==> src/rtl/reg_nibble_reader.sv <==
// Parallel-load, serial-readout register reader with a valid/ready bit handshake.
// Optional even-parity trailer bit is enabled by defining READER_PARITY_EN.
module reg_nibble_reader #(
    parameter int WIDTH     = 4,
    parameter int LSB_FIRST = 1
) (
    input  logic             clk,
    input  logic             reset,
    input  logic             start,
    input  logic [WIDTH-1:0] data_in,
    input  logic             ser_ready,
    output logic             ser_out,
    output logic             ser_valid,
    output logic             busy,
    output logic             done
);

    localparam int CNT_W = $clog2(WIDTH + 2);
`ifdef READER_PARITY_EN
    localparam int NUM_BITS = WIDTH + 1;
`else
    localparam int NUM_BITS = WIDTH;
`endif
    localparam logic [CNT_W-1:0] LAST_IDX = CNT_W'(NUM_BITS - 1);

    typedef enum logic [1:0] {
        IDLE  = 2'd0,
        SHIFT = 2'd1,
        DONE  = 2'd2
    } state_t;

    state_t             r_state;
    state_t             w_nextState;
    logic [WIDTH-1:0]   r_shiftReg;
    logic [WIDTH-1:0]   w_shifted;
    logic [CNT_W-1:0]   r_count;
    logic               w_load;
    logic               w_advance;
    logic               w_headBit;
    logic               w_txBit;

    assign w_headBit = (LSB_FIRST != 0) ? r_shiftReg[0] : r_shiftReg[WIDTH-1];
    assign w_shifted = (LSB_FIRST != 0) ? (r_shiftReg >> 1) : (r_shiftReg << 1);

`ifdef READER_PARITY_EN
    logic r_parity;

    // Once all data bits are out, the counter sits at WIDTH and the trailer goes out.
    assign w_txBit = (r_count == CNT_W'(WIDTH)) ? r_parity : w_headBit;

    always_ff @(posedge clk or negedge reset) begin
        if (!reset) begin
            r_parity <= 1'b0;
        end else if (w_load) begin
            r_parity <= ^data_in;
        end
    end
`else
    assign w_txBit = w_headBit;
`endif

    always_ff @(posedge clk or negedge reset) begin
        if (!reset) begin
            r_state <= IDLE;
        end else begin
            r_state <= w_nextState;
        end
    end

    always_comb begin
        w_nextState = r_state;
        w_load      = 1'b0;
        w_advance   = 1'b0;
        ser_out     = 1'b0;
        ser_valid   = 1'b0;
        busy        = 1'b0;
        done        = 1'b0;
        case (r_state)
            IDLE: begin
                if (start) begin
                    w_load      = 1'b1;
                    w_nextState = SHIFT;
                end
            end
            SHIFT: begin
                ser_valid = 1'b1;
                busy      = 1'b1;
                ser_out   = w_txBit;
                if (ser_ready) begin
                    w_advance = 1'b1;
                    if (r_count == LAST_IDX) begin
                        w_nextState = DONE;
                    end
                end
            end
            DONE: begin
                busy        = 1'b1;
                done        = 1'b1;
                w_nextState = IDLE;
            end
            default: begin
                w_nextState = IDLE;
            end
        endcase
    end

    // The word is frozen at capture, so later data_in activity cannot disturb a readout.
    always_ff @(posedge clk or negedge reset) begin
        if (!reset) begin
            r_shiftReg <= '0;
            r_count    <= '0;
        end else if (w_load) begin
            r_shiftReg <= data_in;
            r_count    <= '0;
        end else if (w_advance) begin
            r_shiftReg <= w_shifted;
            r_count    <= r_count + CNT_W'(1);
        end
    end

endmodule

==> config.mk <==
export PLATFORM = ihp-sg13g2
export DESIGN_NAME = reg_nibble_reader
export DESIGN_NICKNAME = d
export VERILOG_FILES = /design/src/rtl/reg_nibble_reader.sv
export SDC_FILE = /design/constraint.sdc
export NUM_CORES = 1
export LEC_CHECK = 0
export ABC_AREA = 1
export BUFFER_PORTS_ARGS = -buffer_cell sg13g2_buf_1
export CAP_MARGIN = 0
export CORE_AREA = 18 18 81 84
export DETAILED_ROUTE_END_ITERATION = 12
export DIE_AREA = 0 0 99 102
export PLACE_DENSITY = 0.34
export SLEW_MARGIN = 20
export SYNTH_ARGS = -nofsm -noshare
export SYNTH_HDL_FRONTEND = slang
export SYNTH_SLANG_ARGS = --single-unit
==> constraint.sdc <==
create_clock -name clk -period 1.3 [get_ports clk]
set_input_delay 0.065 -clock clk [delete_from_list [all_inputs] [get_ports clk]]
set_output_delay 0.065 -clock clk [all_outputs]
set_load 0.02 [all_outputs]
==> flow_summary.ini, run 1 <==
[layout]
fin_nets = 81
n_fill_cell = 291
design_area_um2 = 943
syn2layout_area_growth_pct = 14.5
diodes = 0
multi_input_area_um2 = 332
seq_area_um2 = 441
drive_gt1_frac = 0.111

[floorplan]
tap_cells = 0
dieArea_mm2 = 0.0101
die_w_um = 99
start_util = 0.205
core_area_mm2 = 0.00401
io_pins = 12
rows = 17
fp.dieH_um = 102

[worst_hold_path]
hold_end = r_shiftReg[3]
hold_depth = 3
min_from = data_in[3]
hold_path.class = in -> reg

[job]
cap_violations = 0

[synth]
ys_ff_latch = 9
synth.distinct_cells = 15
synthCells = 56
syn_nets = 64
yosysWarnings = 1
ys_seq_area_frac = 0.535
synth_area_per_cell_um2 = 14.7
synth.cell_area_um2 = 824

[routing]
first_iter_violations = 13
ant_nets = 0
dr_wl_metal4_um = 0
drc = 0
wl_metal3_um = 772
viasPerCell = 5.22
num_vias = 376
wirelength_um = 1550
wl_per_cell_um = 21.5
drt-pass1-iter-count = 2
routed.top_layer = Metal3
wl_metal2_um = 778

[sta]
slew_headroom = 0.917
fmax_mhz = 1210
setup_tns_ps = 0
skew_ps = 5.37
fin_crit_sh = 0.636
drv_fanout = 0
fin_hold_ws_ps = 63.6
rsz0062_at_grt = false
slew_violations = 0
hold_violations = 0
worstMarginPinSlew_ps = 207
min_period_ps = 827
finalSetupViolations = 0

[setup_path]
end_kind = flop
cp.arrival_ps = 880
worstPathCellList = nand3_1 > nand2_2 > inv_2 > nand2_1 > nand2_1
reg2reg_to = r_shiftReg[1]
crit_family = simple AND/OR/NAND/NOR gates
worstSetupStartpointType = flop
max_stage_delay_ps = 230
crit_required_ps = 1350
rrSetupSlack_ps = 470
crit_top_cell = nand2_1
path_class = reg -> reg
critical_path_buf_inv_count = 1
r2r-start = r_state[0]
crit_fanout = 6
cpMaxStageDelayCell = dfrbpq_1
r2r.worst_path.cells = 5

[clocking]
postCtsSetupBuffers = 0
path_clk_slew_ps = 60
cts_hold_buf = 0
cts_buffers = 3
cts_tree = built
root_buffer = buf_2
ctsResizeCount = 0
htree_levels = 1
cts_buffer_depth = 2
insertion_delay_ps = 160
clkSinkCount = 9

[global_routing]
overflow = 0
antenna_found_initial = 0
grt_pass1_vias = 422
grt_use_total = 0.0241
grt_max_degree = 7
grt_pass1_wl_um = 2480

[placed_design]
io_buffers = 11
place_congestion = 0.471
dpl-instance-area_um2 = 911
dp_hpwl_um = 1280

[pwr]
power.leakage_nw = 193
power.density_mw_per_mm2 = 1030
p_total_mw = 0.970
ir_drop_mv = 3.27

[run_status]
outcome = finished, final reports clean
[placed cells by master, fill, tap and decap left out]
| cell | netlist | layout |
|---|---|---|
| buf_2 | 0 | 3 |
| inv_2 | 1 | 1 |
| nand2b_1 | 1 | 1 |
| buf_1 | 0 | 12 |
| nand4_1 | 1 | 1 |
| nand3_1 | 6 | 6 |
| nand2_1 | 15 | 15 |
| nand2_2 | 2 | 2 |
| a21oi_1 | 2 | 2 |
| nor2b_1 | 2 | 2 |
| o21ai_1 | 4 | 4 |
| xor2_1 | 1 | 1 |
| nor2_1 | 4 | 4 |
| inv_1 | 6 | 7 |
| inv_4 | 1 | 1 |
| nor2_2 | 1 | 1 |
| dfrbpq_1 | 9 | 9 |
[tightest hold or removal path, cell delays in order]
cell     delay (ps)
buf_1            50
nand2_1          40
o21ai_1          40
[flip-flops by register name (all words and copies together) (netlist names)]
| signal | count |
|---|---|
| r_shiftReg | 4 |
| r_count | 3 |
| r_state | 2 |
[metrics by stage]
stage                     std cells  utilization  setup WS, ps
after global routing             72        0.235           360
after CTS                        72        0.235           460
after global placement           68        0.227           459
after detailed placement         68        0.227           473
final                            72        0.235           473
after floorplan                  56            -           614
[synth_stat cells]
cell	count	area, µm²
xor2_1	1	14.5
nor2_2	1	10.9
inv_1	6	32.7
nand3_1	6	54.4
inv_4	1	10.9
nor2_1	4	29.0
dfrbpq_1	9	441
nor2b_1	2	18.1
nand4_1	1	10.9
nand2_1	15	109
a21oi_1	2	18.1
nand2b_1	1	9.07
o21ai_1	4	36.3
inv_2	1	7.26
nand2_2	2	21.8
[power breakdown]
group / switching (mW) / total (mW) / internal (mW)
registers: 0.0533 / 0.578 / 0.525
logic: 0.171 / 0.279 / 0.107
clock network: 0.0649 / 0.113 / 0.0483
[routing by layer]
metal,GRT usage,vias to the layer above
Metal1,-,216
Metal2,0.0545,160
Metal3,0.0427,0
Metal4,0,0
Metal5,0,-
[area by class of cell]
cell class | instances | area share
multi-input cells | 39 | 0.352
repair buffers | 12 | 0.0923
inverters | 8 | 0.0538
flip-flops and latches | 9 | 0.467
clock inverters | 1 | 0.00577
clock buffers | 3 | 0.0288
[cell families (layout without fill, tap and decap cells)]
logic type,Yosys count,after routing,synth area share
flip-flops,9,9,0.535
AO/OA/AOI/OAI,6,6,0.0661
XOR/XNOR,1,1,0.0176
AND/OR/NAND/NOR,32,32,0.319
buffers and inverters,8,24,0.0617
[worst max path at each step]
stage	start	end	slack, ps	depth (start not counted)
2_1_floorplan	r_state[0]	r_shiftReg[1]	610	5
5_1_grt	r_state[0]	r_shiftReg[1]	360	5
4_1_cts	r_state[0]	r_shiftReg[1]	460	5
6_report	r_state[0]	r_shiftReg[1]	470	5
3_5_place_dp	r_state[0]	r_shiftReg[2]	470	5
3_3_place_gp	r_state[0]	r_shiftReg[2]	460	5
Note: power is estimated with default switching activity, not from simulation.
==> run 2, diff against run 1 <==
- ABC_AREA: 1 -> 0
- PLACE_DENSITY: 0.34 -> 0.35
- clock period: 1.3 -> 0.8 ns (I/O delays scaled with it)
==> flow_summary.ini, run 2 <==
[floorplan]
start_util = 0.210
die_w_um = 99
dieArea_mm2 = 0.0101
fp.dieH_um = 102
io_pins = 12
rows = 17
core_area_mm2 = 0.00401
tap_cells = 0

[layout]
top_register = r_shiftReg
fin_nets = 82
final_common_cell = buf_1
syn2layout_area_growth_pct = 28.6
n_fill_cell = 293
diodes = 0
largest_reg_flops = 4
reg_top3 = r_shiftReg x4, r_count x3, r_state x2
mostFrequentLayoutCells = buf_1, buf_2, dfrbpq_1
drive_gt1_frac = 0.233
design_area_mm2 = 0.00109
stdcell_count = 73

[global_routing]
grt_pass1_vias = 439
grt_pass1_wl_um = 2520
overflow = 0
grt_use_total = 0.0235
grt_max_degree = 7
antenna_found_initial = 0

[placed_design]
io_buffers = 11
place_inst = 63
dpl-instance-area_um2 = 963
dp_hpwl_um = 1250
place_ws_ps = -4.78
place_congestion = 0.458

[synth]
synth.most_common_cell = dfrbpq_1
yosysWarnings = 1
ys.flop_type = dfrbpq_1
ys_seq_area_frac = 0.523
synthCells = 46
yosysTopAreaCellShare = 0.523
synth.cell_area_um2 = 844
synth_area_per_cell_um2 = 18.3
yosys.area.top_type = dfrbpq_1
synth_area_leaders = dfrbpq_1, mux2_1, a21o_1, inv_1, and3_1
synth.top_cells.by_count = dfrbpq_1, inv_1, a21o_1, mux2_1
syn_nets = 54
ys_ff_latch = 9
synth.distinct_cells = 23

[sta]
setup_tns_ps = -17.3
min_period_ps = 817
skew_ps = 0.351
fin_crit_sh = 1.02
slew_violations = 0
drv_fanout = 0
slew_headroom = 0.935
hold_violations = 0
fmax_mhz = 1220
rsz0062_at_grt = true
worstMarginPinSlew_ps = 162
finalSetupViolations = 1
fin_ws_ps = -17.3

[routing]
wl_metal2_um = 705
viasPerCell = 5.37
drt-pass1-iter-count = 4
first_iter_violations = 27
wirelength_um = 1530
ant_nets = 0
num_vias = 392
routed.top_layer = Metal4
wl_metal3_um = 797
wl_per_cell_um = 21.0
drc = 0
dr_wl_metal4_um = 31

[pwr]
power.density_mw_per_mm2 = 1630
p_total_mw = 1.77
power.leakage_nw = 184
ir_drop_mv = 5.68

[clocking]
insertion_delay_ps = 150
path_clk_slew_ps = 60
cts_tree = built
root_buffer = buf_2
clkSinkCount = 9
htree_levels = 1
cts_buffer_depth = 2
cts_buffers = 3
cts_hold_buf = 0

[run_status]
violations = setup timing
outcome = finished, violations left

[setup_path]
cpMaxStageDelayCell = dfrbpq_2
crit_fanout = 4
worstPathCellList = buf_2 > nor2b_2 > buf_2 > and2_1 > buf_8
crit_top_cell = buf_2
end_kind = output pin
cp.arrival_ps = 780
worstSetupStartpointType = flop
crit_required_ps = 760
max_stage_delay_ps = 200
rrSetupSlack_ps = 10
path_class = reg -> out

[job]
cap_violations = 0

[worst_hold_path]
hold_path.class = in -> reg
## run 2: per-stage QoR
step                       util  hold slack [ps]
after global placement    0.240              238
after floorplan               -              137
after CTS                 0.264             73.8
final                     0.271             75.0
after global routing      0.271             71.0
after detailed placement  0.240              243
## run 2: kinds of logic (layout without fill, tap and decap cells)
group | after synthesis | after routing | share of synthesized area
buffers and inverters | 6 | 33 | 0.0495
AND/OR/NAND/NOR | 18 | 18 | 0.219
flip-flops | 9 | 9 | 0.523
multiplexers | 4 | 4 | 0.0860
AO/OA/AOI/OAI | 9 | 9 | 0.123
## run 2: worst paths after layout
path	cells after the start	end	start
min in group asynchronous	1	r_shiftReg[2]	reset
max reg2reg	5	r_count[1]	r_state[1]
max	5	ser_out	r_state[1]
min	2	r_shiftReg[2]	data_in[2]
max in group asynchronous	2	r_count[0]	reset
min reg2reg	1	r_state[1]	r_count[2]
## run 2: what timing repair did
item                                    CTS  global route
endpoints found under the setup margin    6            10
setup buffers                             3             3
gates resized for setup                   9             1
pin swaps                                 4             4
gates cloned                              0             0
## run 2: final cells by class
| type | instances | area (µm²) | share of cell area |
|---|---|---|---|
| multi-input combinational | 31 | 365 | 0.336 |
| sequential | 9 | 445 | 0.410 |
| timing repair buffer | 24 | 216 | 0.199 |
| inverter | 5 | 27.2 | 0.0251 |
| clock inverter | 1 | 5.44 | 0.00502 |
| clock buffer | 3 | 27.2 | 0.0251 |
## run 2: power breakdown
part | total, mW | internal, mW | switching (mW)
combinational | 0.668 | 0.388 | 0.280
sequential | 0.932 | 0.858 | 0.0734
clock | 0.174 | 0.0782 | 0.0954
## run 2: worst max-delay path, delay by kind of cell, from the launching register on
family	cells	cell delay [ps]
simple gates	2	160
buf+inv	3	260
flops	1	200
## run 2: routing by layer
layer   vias to the layer above  track usage
Metal2                      169       0.0517
Metal3                        5       0.0427
Metal4                        0            0
Metal5                        -            0
Metal1                      218            -
==> run 3, diff against run 2 <==
- RECOVER_POWER: unset -> 50
- clock period: 0.8 -> 1 ns (I/O delays scaled with it)
==> flow_summary.ini, run 3 (synthesis results as in run 2) <==
[sta]
finalSetupViolations = 0
fin_crit_sh = 0.837
hold_violations = 0
fin_hold_ws_ps = 71.1
slew_headroom = 0.933
slew_violations = 0
drv_fanout = 0
rsz0062_at_grt = false
fmax_mhz = 1190
worstMarginPinSlew_ps = 167
setup_tns_ps = 0
min_period_ps = 837
skew_ps = 5.89

[setup_path]
end_kind = output pin
crit_fanout = 6
path_class = reg -> out
crit_family = simple AND/OR/NAND/NOR gates
worstSetupStartpointType = flop
critical_path_buf_inv_count = 1
crit_required_ps = 950
cpMaxStageDelayCell = dfrbpq_1
worstPathCellList = nor2b_2 > and2_1 > buf_1
max_stage_delay_ps = 220
cp.arrival_ps = 790

[floorplan]
dieArea_mm2 = 0.0101
fp.dieH_um = 102
start_util = 0.210
io_pins = 12
die_w_um = 99
core_area_mm2 = 0.00401
rows = 17
tap_cells = 0

[layout]
drive_gt1_frac = 0.129
top_register = r_shiftReg
final_util = 0.239
largest_reg_flops = 4
multi_input_area_um2 = 361
diodes = 0
syn2layout_area_growth_pct = 13.5
seq_area_um2 = 441
fin_nets = 71
mostFrequentLayoutCells = buf_1, dfrbpq_1, inv_1
n_fill_cell = 292
design_area_um2 = 958
final_common_cell = buf_1
reg_top3 = r_shiftReg x4, r_count x3, r_state x2

[global_routing]
overflow = 0
grt_max_degree = 8
antenna_found_initial = 0
grt_pass1_wl_um = 2460
grt_pass1_vias = 384
grt_use_total = 0.0239

[clocking]
htree_levels = 1
postCtsSetupBuffers = 0
cts_tree = built
insertion_delay_ps = 160
cts_buffers = 3
cts_hold_buf = 0
cts_buffer_depth = 2
ctsResizeCount = 0
root_buffer = buf_2
clkSinkCount = 9
path_clk_slew_ps = 60

[routing]
num_vias = 340
wl_per_cell_um = 24.0
drc = 0
drt-pass1-iter-count = 3
ant_nets = 0
first_iter_violations = 30
viasPerCell = 5.48
wirelength_um = 1490

[pwr]
power.density_mw_per_mm2 = 1330
power.leakage_nw = 191
ir_drop_mv = 4.08

[placed_design]
dp_hpwl_um = 1200
dpl-instance-area_um2 = 925
io_buffers = 11
place_congestion = 0.454

[run_status]
outcome = finished, final reports clean

[job]
cap_violations = 0

[worst_hold_path]
hold_path.class = in -> reg
[run 3: cell types whose count changed in the layout (fill, tap and decap cells not counted), sizes merged]
cell,delta
buf,-11
[run 3: worst reg2reg max path: stages, from the launching register on]
cell and delay (ps):
dfrbpq_1 220, nand3b_1 90, buf_2 120, mux2_1 180
mux2_1 110
[run 3: area by class of cell]
class	count	area share
clock inverter	1	0.00568
timing repair buffer	13	0.100
clock buffer	3	0.0284
multi-input combinational	31	0.377
inverter	5	0.0284
sequential	9	0.460
[run 3: report_power, final]
group | total [mW] | switching, mW | internal, mW
clock network | 0.139 | 0.0765 | 0.0625
registers | 0.747 | 0.0644 | 0.683
logic | 0.385 | 0.186 | 0.199
total | 1.27 | 0.327 | 0.944
[run 3: metal layers]
| layer | vias to the layer above | GRT usage | routed length (µm) |
|---|---|---|---|
| Metal5 | - | 0 | 0 |
| Metal4 | 0 | 0 | 0 |
| Metal3 | 0 | 0.0431 | 796 |
| Metal2 | 145 | 0.0531 | 689 |
| Metal1 | 195 | - | - |
[run 3: metrics by stage]
| stage | power, mW | setup slack (ps) | instances |
|---|---|---|---|
| floorplan | 1.05 | 232 | 46 |
| global placement | 1.15 | 187 | 58 |
| detailed placement | 1.15 | 178 | 58 |
| CTS | 1.29 | 146 | 62 |
| global route | 1.36 | 76.5 | 62 |
| finish | 1.27 | 163 | 62 |
[run 3: worst paths after layout]
path / endpoint / start / depth (start not counted) / slack [ps]
worst max-delay path: ser_out / r_state[0] / 3 / 160
worst min-delay path: r_shiftReg[2] / data_in[2] / 2 / 70
worst max register to register: r_shiftReg[0] / r_state[1] / 4 / 180
worst min register to register: r_state[1] / r_count[2] / 1 / 300
max in group asynchronous: r_state[1] / reset / 2 / 630
min in group asynchronous: r_shiftReg[3] / reset / 1 / 180
